==> src/rtl/rc_scan_scheduler_pkg.sv <==
// Shared RC-input constants, scheduler state and result encodings.
// Latency: n/a (declarations only).
// Backpressure: n/a.
package rc_pkg;

    // Scheduler FSM states
    localparam logic [1:0] ST_ARM   = 2'd0;
    localparam logic [1:0] ST_RISE  = 2'd1;
    localparam logic [1:0] ST_MEAS  = 2'd2;
    localparam logic [1:0] ST_STORE = 2'd3;

    // Outcome of one channel visit, consumed in ST_STORE
    localparam logic [1:0] RES_OK      = 2'd0;
    localparam logic [1:0] RES_LOST    = 2'd1;
    localparam logic [1:0] RES_DISCARD = 2'd2;

    // Standard RC servo pulse limits, shared with the command-mapping logic
    localparam int RC_MIN_US    = 800;
    localparam int RC_MAX_US    = 2200;
    localparam int RC_CENTER_US = 1500;

    // Round-robin successor of v in 0..n-1
    function automatic int unsigned wrap_inc(input int unsigned v, input int unsigned n);
        return (v + 1 >= n) ? 0 : v + 1;
    endfunction

endpackage

==> src/rtl/rc_scan_scheduler_if.sv <==
// Bundle of RC scan scheduler pins: raw inputs, readback port, flags, update strobe.
// Latency: n/a (wires only).
// Backpressure: none; all signals are free-running.
// Ports: pulse_in (raw RC pins), rd_addr/rd_data/rd_valid (readback),
//        lost (per-channel flags), upd_stb/upd_ch (result-written strobe).
interface rc_scan_scheduler_if #(
    parameter int NCH   = 4,
    parameter int LEN_W = 12
);
    localparam int AW = (NCH > 1) ? $clog2(NCH) : 1;

    logic [NCH-1:0]   pulse_in;
    logic [AW-1:0]    rd_addr;
    logic [LEN_W-1:0] rd_data;
    logic             rd_valid;
    logic [NCH-1:0]   lost;
    logic             upd_stb;
    logic [AW-1:0]    upd_ch;

    // Host side: drives the pins and read address, observes results
    modport master (
        output pulse_in, rd_addr,
        input  rd_data, rd_valid, lost, upd_stb, upd_ch
    );

    // Scheduler side
    modport slave (
        input  pulse_in, rd_addr,
        output rd_data, rd_valid, lost, upd_stb, upd_ch
    );
endinterface

==> src/rtl/rc_scan_scheduler_us_tick.sv <==
// Microsecond prescaler: one-cycle tick every PREDIV clk cycles.
// Latency: first tick PREDIV cycles after restart is released.
// Backpressure: none; restart synchronously zeroes the phase and suppresses the tick.
// Ports: clk, reset (async high), restart (sync phase reset), tick (1-cycle pulse).
module rc_us_tick #(
    parameter int PREDIV = 50
) (
    input  logic clk,
    input  logic reset,
    input  logic restart,
    output logic tick
);
    localparam int CW = (PREDIV > 1) ? $clog2(PREDIV) : 1;

    logic [CW-1:0] cnt_q, cnt_d;
    logic          at_end;

    always_comb begin
        at_end = (cnt_q == CW'(PREDIV - 1));
        tick   = at_end && !restart;
        if (restart || at_end) begin
            cnt_d = '0;
        end else begin
            cnt_d = cnt_q + CW'(1);
        end
    end

    always_ff @(posedge clk or posedge reset) begin
        if (reset) begin
            cnt_q <= '0;
        end else begin
            cnt_q <= cnt_d;
        end
    end
endmodule

==> src/rtl/rc_scan_scheduler.sv <==
// Round-robin pulse-width measurement of NCH RC inputs with one shared us counter.
// Latency: readback 1 cycle from rd_addr; upd_stb 1 cycle after the store state.
// Backpressure: none; results overwrite the bank, lost/invalid flagged per channel.
// Ports: clk, reset (async high), bus (slave modport of rc_scan_scheduler_if).
module rc_scan_scheduler
    import rc_pkg::*;
#(
    parameter int NCH        = 4,
    parameter int PREDIV     = 50,
    parameter int LEN_W      = 12,
    parameter int MIN_US     = RC_MIN_US,
    parameter int MAX_US     = RC_MAX_US,
    parameter int TIMEOUT_US = 25000
) (
    input  logic                clk,
    input  logic                reset,
    rc_scan_scheduler_if.slave  bus
);
    localparam int AW = (NCH > 1) ? $clog2(NCH) : 1;
    localparam int TW = $clog2(TIMEOUT_US + 1);

    logic [NCH-1:0]   sync1_q, sync1_d, sync2_q, sync2_d;
    logic [1:0]       state_q, state_d;
    logic [1:0]       res_q, res_d;
    logic [AW-1:0]    ch_q, ch_d;
    logic [TW-1:0]    to_cnt_q, to_cnt_d;
    logic [LEN_W-1:0] len_cnt_q, len_cnt_d;
    logic [LEN_W-1:0] bank_q [NCH];
    logic [LEN_W-1:0] bank_d [NCH];
    logic [NCH-1:0]   valid_q, valid_d, lost_q, lost_d;
    logic             upd_stb_q, upd_stb_d;
    logic [AW-1:0]    upd_ch_q, upd_ch_d;
    logic [LEN_W-1:0] rd_data_q, rd_data_d;
    logic             rd_valid_q, rd_valid_d;

    logic             sel_lvl;
    logic             tick;
    logic             restart;
    logic             to_hit;
    logic             addr_ok;
    logic [TW-1:0]    to_inc;
    logic [LEN_W-1:0] len_fin;

    rc_us_tick #(.PREDIV(PREDIV)) u_tick (
        .clk     (clk),
        .reset   (reset),
        .restart (restart),
        .tick    (tick)
    );

    // Out-of-range read addresses only exist when NCH is not a power of two
    generate
        if ((1 << AW) == NCH) begin : g_addr_full
            assign addr_ok = 1'b1;
        end else begin : g_addr_part
            assign addr_ok = (bus.rd_addr < AW'(NCH));
        end
    endgenerate

    // Only the selected channel's synchronised level matters; since ARM
    // guarantees a low level before RISE, a high level in RISE is a rising
    // edge and a low level in MEAS is a falling edge.
    assign sel_lvl = sync2_q[ch_q];

    always_comb begin
        sync1_d    = bus.pulse_in;
        sync2_d    = sync1_q;
        state_d    = state_q;
        res_d      = res_q;
        ch_d       = ch_q;
        to_cnt_d   = to_cnt_q;
        len_cnt_d  = len_cnt_q;
        bank_d     = bank_q;
        valid_d    = valid_q;
        lost_d     = lost_q;
        upd_stb_d  = 1'b0;
        upd_ch_d   = upd_ch_q;
        restart    = 1'b0;

        to_inc  = (tick && (to_cnt_q != '1)) ? to_cnt_q + TW'(1) : to_cnt_q;
        // >= so a timeout coinciding with the ARM->RISE step still fires in RISE
        to_hit  = tick && (to_cnt_q >= TW'(TIMEOUT_US - 1));
        // The tick landing on the falling-edge cycle still belongs to the pulse
        len_fin = (tick && (len_cnt_q != '1)) ? len_cnt_q + LEN_W'(1) : len_cnt_q;

        case (state_q)
            ST_ARM: begin
                to_cnt_d = to_inc;
                if (!sel_lvl) begin
                    state_d = ST_RISE;
                end else if (to_hit) begin
                    res_d   = RES_LOST;
                    state_d = ST_STORE;
                end
            end
            ST_RISE: begin
                if (sel_lvl) begin
                    restart   = 1'b1;
                    len_cnt_d = '0;
                    state_d   = ST_MEAS;
                end else if (to_hit) begin
                    res_d   = RES_LOST;
                    state_d = ST_STORE;
                end else begin
                    to_cnt_d = to_inc;
                end
            end
            ST_MEAS: begin
                if (!sel_lvl) begin
                    len_cnt_d = len_fin;
                    res_d     = ((len_fin >= LEN_W'(MIN_US)) && (len_fin <= LEN_W'(MAX_US)))
                              ? RES_OK : RES_DISCARD;
                    state_d   = ST_STORE;
                end else if (tick) begin
                    // Reaching MAX_US+1 ends the visit, so the count never wraps
                    if (len_cnt_q == LEN_W'(MAX_US)) begin
                        res_d   = RES_LOST;
                        state_d = ST_STORE;
                    end else begin
                        len_cnt_d = len_cnt_q + LEN_W'(1);
                    end
                end
            end
            ST_STORE: begin
                case (res_q)
                    RES_OK: begin
                        bank_d[ch_q]  = len_cnt_q;
                        valid_d[ch_q] = 1'b1;
                        lost_d[ch_q]  = 1'b0;
                        upd_stb_d     = 1'b1;
                        upd_ch_d      = ch_q;
                    end
                    RES_LOST: begin
                        valid_d[ch_q] = 1'b0;
                        lost_d[ch_q]  = 1'b1;
                    end
                    default: ;
                endcase
                ch_d     = AW'(wrap_inc(32'(ch_q), NCH));
                to_cnt_d = '0;
                restart  = 1'b1;
                state_d  = ST_ARM;
            end
            default: state_d = ST_ARM;
        endcase

        // Reads the pre-write bank, so a same-cycle write shows up one cycle later
        rd_data_d  = addr_ok ? bank_q[bus.rd_addr]  : '0;
        rd_valid_d = addr_ok ? valid_q[bus.rd_addr] : 1'b0;
    end

    always_ff @(posedge clk or posedge reset) begin
        if (reset) begin
            sync1_q    <= '0;
            sync2_q    <= '0;
            state_q    <= ST_ARM;
            res_q      <= RES_DISCARD;
            ch_q       <= '0;
            to_cnt_q   <= '0;
            len_cnt_q  <= '0;
            for (int i = 0; i < NCH; i++) begin
                bank_q[i] <= '0;
            end
            valid_q    <= '0;
            lost_q     <= '0;
            upd_stb_q  <= 1'b0;
            upd_ch_q   <= '0;
            rd_data_q  <= '0;
            rd_valid_q <= 1'b0;
        end else begin
            sync1_q    <= sync1_d;
            sync2_q    <= sync2_d;
            state_q    <= state_d;
            res_q      <= res_d;
            ch_q       <= ch_d;
            to_cnt_q   <= to_cnt_d;
            len_cnt_q  <= len_cnt_d;
            bank_q     <= bank_d;
            valid_q    <= valid_d;
            lost_q     <= lost_d;
            upd_stb_q  <= upd_stb_d;
            upd_ch_q   <= upd_ch_d;
            rd_data_q  <= rd_data_d;
            rd_valid_q <= rd_valid_d;
        end
    end

    assign bus.rd_data  = rd_data_q;
    assign bus.rd_valid = rd_valid_q;
    assign bus.lost     = lost_q;
    assign bus.upd_stb  = upd_stb_q;
    assign bus.upd_ch   = upd_ch_q;
endmodule

==> src/flat_wrapper.sv <==
// flat-port wrapper written by rule: the top's interface ports become plain ports
module rc_scan_scheduler_flat import rc_pkg::*;
#(
    parameter int NCH        = 4,
    parameter int PREDIV     = 50,
    parameter int LEN_W      = 12,
    parameter int MIN_US     = RC_MIN_US,
    parameter int MAX_US     = RC_MAX_US,
    parameter int TIMEOUT_US = 25000
)
  (clk, reset, bus_pulse_in, bus_rd_addr, bus_rd_data, bus_rd_valid, bus_lost, bus_upd_stb, bus_upd_ch);
  rc_scan_scheduler_if #(.NCH(NCH), .LEN_W(LEN_W)) bus_i ();
  input  logic clk;
  input  logic reset;
  input wire logic [$bits(bus_i.pulse_in)-1:0] bus_pulse_in;
  input wire logic [$bits(bus_i.rd_addr)-1:0] bus_rd_addr;
  output wire logic [$bits(bus_i.rd_data)-1:0] bus_rd_data;
  output wire logic [$bits(bus_i.rd_valid)-1:0] bus_rd_valid;
  output wire logic [$bits(bus_i.lost)-1:0] bus_lost;
  output wire logic [$bits(bus_i.upd_stb)-1:0] bus_upd_stb;
  output wire logic [$bits(bus_i.upd_ch)-1:0] bus_upd_ch;
  assign bus_i.pulse_in = bus_pulse_in;
  assign bus_i.rd_addr = bus_rd_addr;
  assign bus_rd_data = bus_i.rd_data;
  assign bus_rd_valid = bus_i.rd_valid;
  assign bus_lost = bus_i.lost;
  assign bus_upd_stb = bus_i.upd_stb;
  assign bus_upd_ch = bus_i.upd_ch;
  rc_scan_scheduler #(.NCH(NCH), .PREDIV(PREDIV), .LEN_W(LEN_W), .MIN_US(MIN_US), .MAX_US(MAX_US), .TIMEOUT_US(TIMEOUT_US)) u_core (.clk(clk), .reset(reset), .bus(bus_i));
endmodule
==> config.mk <==
export PLATFORM = ihp-sg13g2
export DESIGN_NAME = rc_scan_scheduler_flat
export DESIGN_NICKNAME = d
export VERILOG_FILES = /design/src/rtl/rc_scan_scheduler_pkg.sv /design/src/rtl/rc_scan_scheduler_if.sv /design/src/rtl/rc_scan_scheduler_us_tick.sv /design/src/rtl/rc_scan_scheduler.sv /design/src/flat_wrapper.sv
export SDC_FILE = /design/constraint.sdc
export NUM_CORES = 1
export LEC_CHECK = 0
export BUFFER_PORTS_ARGS = -buffer_cell sg13g2_buf_4
export CORE_ASPECT_RATIO = 1.2
export CORE_MARGIN = 22
export CORE_UTILIZATION = 50
export CTS_BUF_LIST = sg13g2_buf_4 sg13g2_buf_8
export DETAILED_ROUTE_END_ITERATION = 8
export HOLD_SLACK_MARGIN = 0.02
export PLACE_DENSITY = 0.7
export SYNTH_ARGS = -nofsm -noshare
export SYNTH_HDL_FRONTEND = slang
export SYNTH_SLANG_ARGS = --single-unit
==> constraint.sdc <==
create_clock -name clk -period 3.33 [get_ports clk]
set_clock_uncertainty 0.1 [all_clocks]
set_input_delay 0.1665 -clock clk [delete_from_list [all_inputs] [get_ports clk]]
set_output_delay 0.1665 -clock clk [all_outputs]
set_load 0.02 [all_outputs]
==> impl_metrics.tcl, run 1 <==
set metrics [dict create \
    run_status "complete, but fails checks" \
    failed_checks "fanout limit" \
    n_antenna_cell 0 \
    io_buffer_count 27 \
    pin_count 28 \
    r2r-start "u_core.ch_q[0]" \
    ctsHtreeMaxLevel 5 \
    synth_largest_area_cell "sg13g2_dfrbpq_1" \
    worst_hold_path.num_cells 2 \
    drtPass1Iterations 4 \
    floorplan.die_area_um2 35000 \
    max-vdd-ir-drop_uv 3950 \
    tapcell.inserted 0 \
    synth_cell_types 31 \
    synth_nets 496 \
    synth_xor_xnor_area_share_pct 1.28 \
    timing_worst_slew_pin_value_ns 0.419 \
    worstPathMaxFanout 8 \
    synth_ff_type "sg13g2_dfrbpq_1" \
    drt-wirelength-per-cell_um 27.6 \
    start_util_pct 50.7 \
    worst-setup-path-type "flip-flop to flip-flop" \
    globalRouteTotalUtil_pct 6.54 \
    min_from "bus_rd_addr[1]" \
    grt_pass1_vias 4108 \
    yosysTopAreaCellShare_pct 57.0 \
    maximum_number_of_pins_on_one_net_before_global_route_repair 17 \
    synthMuxAreaShare_pct 15.7 \
    worst_slew_margin_rel_pct 83.3 \
    post_synth_instance_area_um2 10200 \
    cts.clk_slew.worst_paths_ns 0.02 \
    critical_path_arrival_ns 2.20 \
    power.leakage_nw 602 \
    slew_viol_final 0 \
    insertion_delay_ns 0.30 \
    hold_class "primary input to flip-flop" \
    cts_buffers 49 \
    grt_first_pass_wirelength_um 26400 \
    area_fraction_in_compound_gates_after_synthesis_pct 7.68 \
    cap_viol_max_count 0 \
    timing.final.crit_period_ns 2.12 \
    whs_endpoint "u_core.bus.rd_data[1]" \
    die_h_um 201 \
    synth-seq-area-share_pct 57.0 \
    tritoncts_clock_tree "built" \
    core_region_area_um2 20200 \
    drc 0 \
    post_synth.cell_area_avg_um2 20.9 \
    grt.overflow.total 0 \
    cts_resized 0 \
    nNetsFinal 584 \
    rsz0062_at_grt "no" \
    timing.final.crit_share_pct 63.6 \
    rrSetupSlack_ns 1.21 \
    drv_fanout 1 \
    drive_above_1_share_pct 13.4 \
    rr_worst_depth 9 \
    number_of_antenna_violations_at_the_first_check_in_global_routing 0 \
    postCtsSetupBuffers 0 \
    ant_nets 0 \
    hold_violations 0 \
    synthCells 488 \
    netlist_top_cells_count "119 x sg13g2_dfrbpq_1, 59 x sg13g2_mux2_1, 31 x sg13g2_nand2_1" \
    filler_cell_count 1006 \
    finalCoreUtilization_pct 58.8 \
    vias 4011 \
    drt-initial-drc-count 186 \
    timing.critical_path.required_ns 3.42 \
    simple_gate_fraction_of_synth_area_pct 13.2 \
    startpoint_type "flip-flop" \
    totalNegativeSetupSlack_ns 0 \
    drt-total-wl_um 16100 \
    final-setup-viol-count 0 \
    gp_routability_congestion 0.492 \
    crit-reg2reg-capture "u_core.to_cnt_q[5]" \
    clock-root-buffer "sg13g2_buf_8" \
    cts_num_sinks 119 \
    hpwl_um 11400 \
    layout_area_overhead_pct 15.9 \
    number_of_storage_elements_in_the_synthesis_netlist 119 \
    synth_comb_area_leader "multiplexers" \
    max_freq_mhz 472 \
    worst_setup_path_end_kind "flip-flop" \
    row_count 41 \
    die_boundary_width_um 175 \
    cts-root-to-sink-buffers 3 \
    yosys_warnings 1 \
    power-per-cell-area_nw_per_um2 370 \
    route.detailed.vias_per_inst 6.88 \
    synth_most_common_cell "sg13g2_dfrbpq_1" \
    synth.area.top_cells "sg13g2_dfrbpq_1 57%, sg13g2_mux2_1 10%, sg13g2_mux4_1 5.2%" \
]
-- power breakdown --
part / internal (mW) / switching [mW] / total, mW
registers: 2.17 / 0.0953 / 2.27
clock network: 1.08 / 0.492 / 1.57
logic: 0.237 / 0.302 / 0.539
-- metrics by stage --
step	hold WS, ns	setup slack [ns]	total power, mW	cells	instance area (um2)
2_1_floorplan	0.0836	0.817	2.68	488	10200
3_3_place_gp	0.0858	1.31	2.80	521	10600
3_5_place_dp	0.0842	1.25	2.82	521	10600
4_1_cts	0.0335	1.23	4.40	583	11800
5_1_grt	0.0236	1.04	4.54	583	11800
6_report	0.0474	1.21	4.38	583	11800
-- critical path, stage by stage, from the launching register on --
cell and delay [ns]:
sg13g2_dfrbpq_1 0.27, sg13g2_mux4_1 0.28, sg13g2_o21ai_1 0.22, sg13g2_nand3b_1 0.14
sg13g2_a221oi_1 0.14, sg13g2_buf_1 0.20, sg13g2_buf_1 0.16, sg13g2_buf_1 0.17
sg13g2_nand4_1 0.16, sg13g2_mux2_1 0.15
-- routing by layer --
metal,vias to the layer above,GRT usage (%),wire length [um]
Metal2,1871,17.9,8970
Metal1,2029,-,-
Metal5,-,0,15
Metal4,3,0.159,640
Metal3,108,9.29,6470
-- repair_timing --
action | in CTS | in global routing
endpoints found under the setup margin | 0 | 0
hold endpoints to repair | 4 | 0
hold buffers | 4 | 0
-- how the worst max path moves through the flow --
| stage | from | endpoint | slack, ns | cells past startpoint |
|---|---|---|---|---|
| 2_1_floorplan | reset | u_core.bank_q[0] | 0.82 | 1 |
| 3_3_place_gp | u_core.ch_q[0] | u_core.to_cnt_q[5] | 1.31 | 9 |
| 3_5_place_dp | u_core.ch_q[0] | u_core.to_cnt_q[5] | 1.25 | 9 |
| 4_1_cts | u_core.ch_q[0] | u_core.to_cnt_q[5] | 1.23 | 9 |
| 5_1_grt | u_core.ch_q[0] | u_core.to_cnt_q[5] | 1.04 | 9 |
| 6_report | u_core.ch_q[0] | u_core.to_cnt_q[5] | 1.21 | 9 |
-- sequential cells by signal (all words and copies together), names as in the netlist --
register	count
u_core.res_q	2
u_core.sync1_q	4
u_core.bus.rd_data	12
u_core.bus.upd_stb	1
u_core.valid_q	4
u_core.sync2_q	4
u_core.bank_q	48
u_core.bus.lost	4
u_core.state_q	2
u_core.u_tick.cnt_q	6
u_core.to_cnt_q	15
u_core.ch_q	2
u_core.len_cnt_q	12
u_core.bus.upd_ch	2
u_core.bus.rd_valid	1
-- final cells by class --
class	instances	area (um2)	area share (%)
clock buffers	49	1160	9.76
clock inverters	9	49.0	0.414
inverters	22	120	1.01
multi-input cells	303	3870	32.7
flip-flops and latches	119	5830	49.2
repair buffers	81	820	6.92
-- cells in the final DEF, fill, tap and decap left out, types with 2 or more instances in the layout --
cell	instances
sg13g2_dlygate4sd3_1	4
sg13g2_nor4_1	2
sg13g2_a21oi_1	13
sg13g2_dfrbpq_1	119
sg13g2_mux2_1	59
sg13g2_nand3_1	17
sg13g2_xor2_1	2
sg13g2_a22oi_1	15
sg13g2_and3_1	8
sg13g2_xnor2_1	7
sg13g2_o21ai_1	30
sg13g2_buf_1	50
sg13g2_a21o_1	16
sg13g2_nand2_1	31
sg13g2_inv_1	31
sg13g2_nand4_1	14
sg13g2_and2_1	17
sg13g2_or4_1	2
sg13g2_a221oi_1	2
sg13g2_nand2b_1	3
sg13g2_nor2b_1	2
sg13g2_buf_8	49
sg13g2_nor2_1	28
sg13g2_and4_1	10
sg13g2_buf_4	27
sg13g2_nor3_1	7
sg13g2_mux4_1	14
-- kinds of logic after synthesis --
kind of cell,after synthesis
simple gates,145
flops,119
compound gates,76
mux,73
buf+inv,66
xor+xnor,9
No activity file was read; power rests on OpenSTA's default activity.
==> inputs of run 2 (changes only) <==
Settings changed: ABC_AREA set to 1.
Clock period 3.33 ns to 2 ns, I/O delays scaled along.
==> run 2 against run 1 <==
Against the previous run: sequential cell count unchanged; sequential power increased by 110%; the run still ends with fanout limit unresolved; global-route usage increased by 0.50 points; maximum frequency increased by 11%; sequential share of layout area decreased by 1.4 points; count of clock-buffer cells in the layout unchanged; largest power group unchanged; via count increased by 18%.
==> impl_metrics.tcl, run 2 <==
set metrics [dict create \
    grt_pass1_vias 4756 \
    timing.final.crit_period_ns 1.91 \
    core_region_area_um2 20100 \
    worst_slew_margin_rel_pct 83.3 \
    power-per-cell-area_nw_per_um2 767 \
    number_of_antenna_violations_at_the_first_check_in_global_routing 0 \
    fin_ws_ns 0.0910 \
    drc 0 \
    layout.cells.most_common_list "119 x sg13g2_dfrbpq_1, 103 x sg13g2_nor2_1, 101 x sg13g2_a21oi_1" \
    yosys_warnings 1 \
    critical_path_cell_by_cell "nand2_1 -> nor2b_2 -> nand2_2 -> nor2b_2 -> nand2_2 -> nor2_2 -> nand2_2 -> nor2_2 -> nand2_2 -> nor2_2 -> nand2_2 -> o21ai_1 -> nand2_1 -> nand2_2 -> buf_2 -> nor2_1 -> xnor2_1 -> nor2_1" \
    n_antenna_cell 0 \
    synth_nets 631 \
    cts_buffers 49 \
    floorplan.die_area_um2 34800 \
    ctsHtreeMaxLevel 5 \
    gp_routability_congestion 0.499 \
    cts_num_sinks 119 \
    synth-seq-area-share_pct 57.6 \
    ant_nets 0 \
    nNetsFinal 762 \
    tapcell.inserted 0 \
    synth_most_common_cell "sg13g2_dfrbpq_1" \
    cap_viol_max_count 0 \
    die_h_um 200 \
    grt_first_pass_wirelength_um 28700 \
    rrSetupSlack_ns 0.09 \
    drtPass1Iterations 4 \
    cpMostUsedCell "sg13g2_nand2_2" \
    timing_worst_slew_pin_value_ns 0.418 \
    critical-path-slowest-cell "sg13g2_dfrbpq_1" \
    hpwl_um 12500 \
    run_status "complete, but fails checks" \
    max_freq_mhz 524 \
    post_synth.cell_area_avg_um2 16.3 \
    post_synth_instance_area_um2 10100 \
    synth_largest_area_cell "sg13g2_dfrbpq_1" \
    number_of_storage_elements_in_the_synthesis_netlist 119 \
    drt-initial-drc-count 181 \
    synth_ff_type "sg13g2_dfrbpq_1" \
    max-vdd-ir-drop_uv 9140 \
    io_buffer_count 27 \
    yosysTopAreaCellShare_pct 57.6 \
    worst_setup_path_end_kind "flip-flop" \
    reg_top3 "u_core.bank_q x48, u_core.to_cnt_q x15" \
    cts-root-to-sink-buffers 3 \
    tritoncts_clock_tree "built" \
    row_count 41 \
    drt-total-wl_um 17300 \
    power.leakage_nw 582 \
    max_flop_register "u_core.bank_q" \
    dpl.cell_count 688 \
    final-setup-viol-count 0 \
    cts.clk_slew.worst_paths_ns 0.02 \
    synthCells 623 \
    grt.overflow.total 0 \
    clock-root-buffer "sg13g2_buf_8" \
    preCtsSetupSlack_ns 0.0356 \
    pin_count 28 \
    insertion_delay_ns 0.30 \
    drt-wirelength-per-cell_um 22.7 \
    layout.cells.most_common "sg13g2_dfrbpq_1" \
    vias 4718 \
    slew_viol_final 0 \
    synth_cell_types 29 \
    drive_above_1_share_pct 16.2 \
    globalRouteTotalUtil_pct 7.04 \
    failed_checks "fanout limit" \
    critical_path_arrival_ns 1.98 \
    timing.critical_path.required_ns 2.07 \
    instances_no_fill 761 \
    hold_violations 0 \
    layout_area_overhead_pct 20.4 \
    netlist_top_cells_count "119 x sg13g2_dfrbpq_1, 103 x sg13g2_nor2_1, 102 x sg13g2_a21oi_1" \
    largest_reg_flops 48 \
    start_util_pct 50.4 \
    worst_path_largest_cell_delay_ns 0.20 \
    hold_class "flip-flop to flip-flop" \
    drv_fanout 1 \
    route.detailed.vias_per_inst 6.20 \
    worst-setup-path-type "flip-flop to flip-flop" \
    worstPathMaxFanout 6 \
    hold_ws_ns 0.0885 \
    maximum_number_of_pins_on_one_net_before_global_route_repair 17 \
    timing.final.crit_share_pct 95.5 \
    synth.area.top_cells "sg13g2_dfrbpq_1 58%, sg13g2_a21oi_1 9.1%, sg13g2_nor2_1 7.4%" \
    die_boundary_width_um 174 \
    startpoint_type "flip-flop" \
]
## run 2: cell count changes in the layout (fill, tap and decap cells not counted), sizes merged, moves of 22 or more
cell / change
a21oi: +91
buf: +22
inv: +35
mux2: -58
nand2: +53
nor2: +80
## run 2: cells by family (layout without fill, tap and decap cells)
family	after synthesis	count (layout)	synth area share, %
XOR/XNOR	11	11	1.58
buffers and inverters	85	223	5.79
AO/OA/AOI/OAI	155	155	14.6
flip-flops	119	119	57.6
multiplexers	1	1	0.179
AND/OR/NAND/NOR	252	252	20.3
## run 2: through the flow
stage          utilization (%)  area, um2  total power, mW  setup TNS, ns
2_1_floorplan                -      10100             6.04              0
3_3_place_gp              53.6      10800             6.60              0
3_5_place_dp              53.6      10800             6.69              0
4_1_cts                   60.4      12100             9.35              0
5_1_grt                   60.7      12200             9.82         -0.124
6_report                  60.7      12200             9.36              0
## run 2: cell type report
| type | count | area [um2] |
|---|---|---|
| multi-input cells | 419 | 3730 |
| flip-flops and latches | 119 | 5830 |
| clock buffers | 49 | 1160 |
| clock inverters | 9 | 49.0 |
| repair buffers | 108 | 1120 |
| fillers | 1007 | 7890 |
| inverters | 57 | 316 |
## run 2: power breakdown
group,total [mW],internal [mW],switching [mW]
Sequential,4.80,4.46,0.339
Clock,2.62,1.80,0.822
Combinational,1.94,0.779,1.16
## run 2: what timing repair did
action | in CTS | in global routing
setup buffers | 0 | 6
setup endpoints to repair | 0 | 16
hold buffers | 9 | 0
hold endpoints to repair | 12 | 0
resized for setup | 0 | 7
## run 2: worst max-delay path: cells and delay by family (launching register included)
kind / cells / cell delay, ns
AOI/OAI and AO/OA: 1 / 0.09
buffers and inverters: 1 / 0.12
and+or+nand+nor: 15 / 1.18
DFF: 1 / 0.20
xor gates and xnor gates: 1 / 0.10
## run 2: layer usage
layer	GRT usage, %	share of wire, %	routed length (um)	vias up
Metal1	-	-	-	2433
Metal2	19.3	57	9840	2148
Metal3	10.0	39	6750	133
Metal4	0.147	3.9	682	4
Metal5	0	0.21	37	-
## run 2: worst paths after layout
kind	from	to	cells after the start
max reg2reg	u_core.to_cnt_q[0]	u_core.to_cnt_q[2]	18
max	u_core.to_cnt_q[0]	u_core.to_cnt_q[2]	18
min	u_core.sync1_q[3]	u_core.sync2_q[3]	0
max in group asynchronous	reset	u_core.bus.rd_data[6]	6
min in group asynchronous	reset	u_core.bank_q[24]	3
min reg2reg	u_core.sync1_q[3]	u_core.sync2_q[3]	0
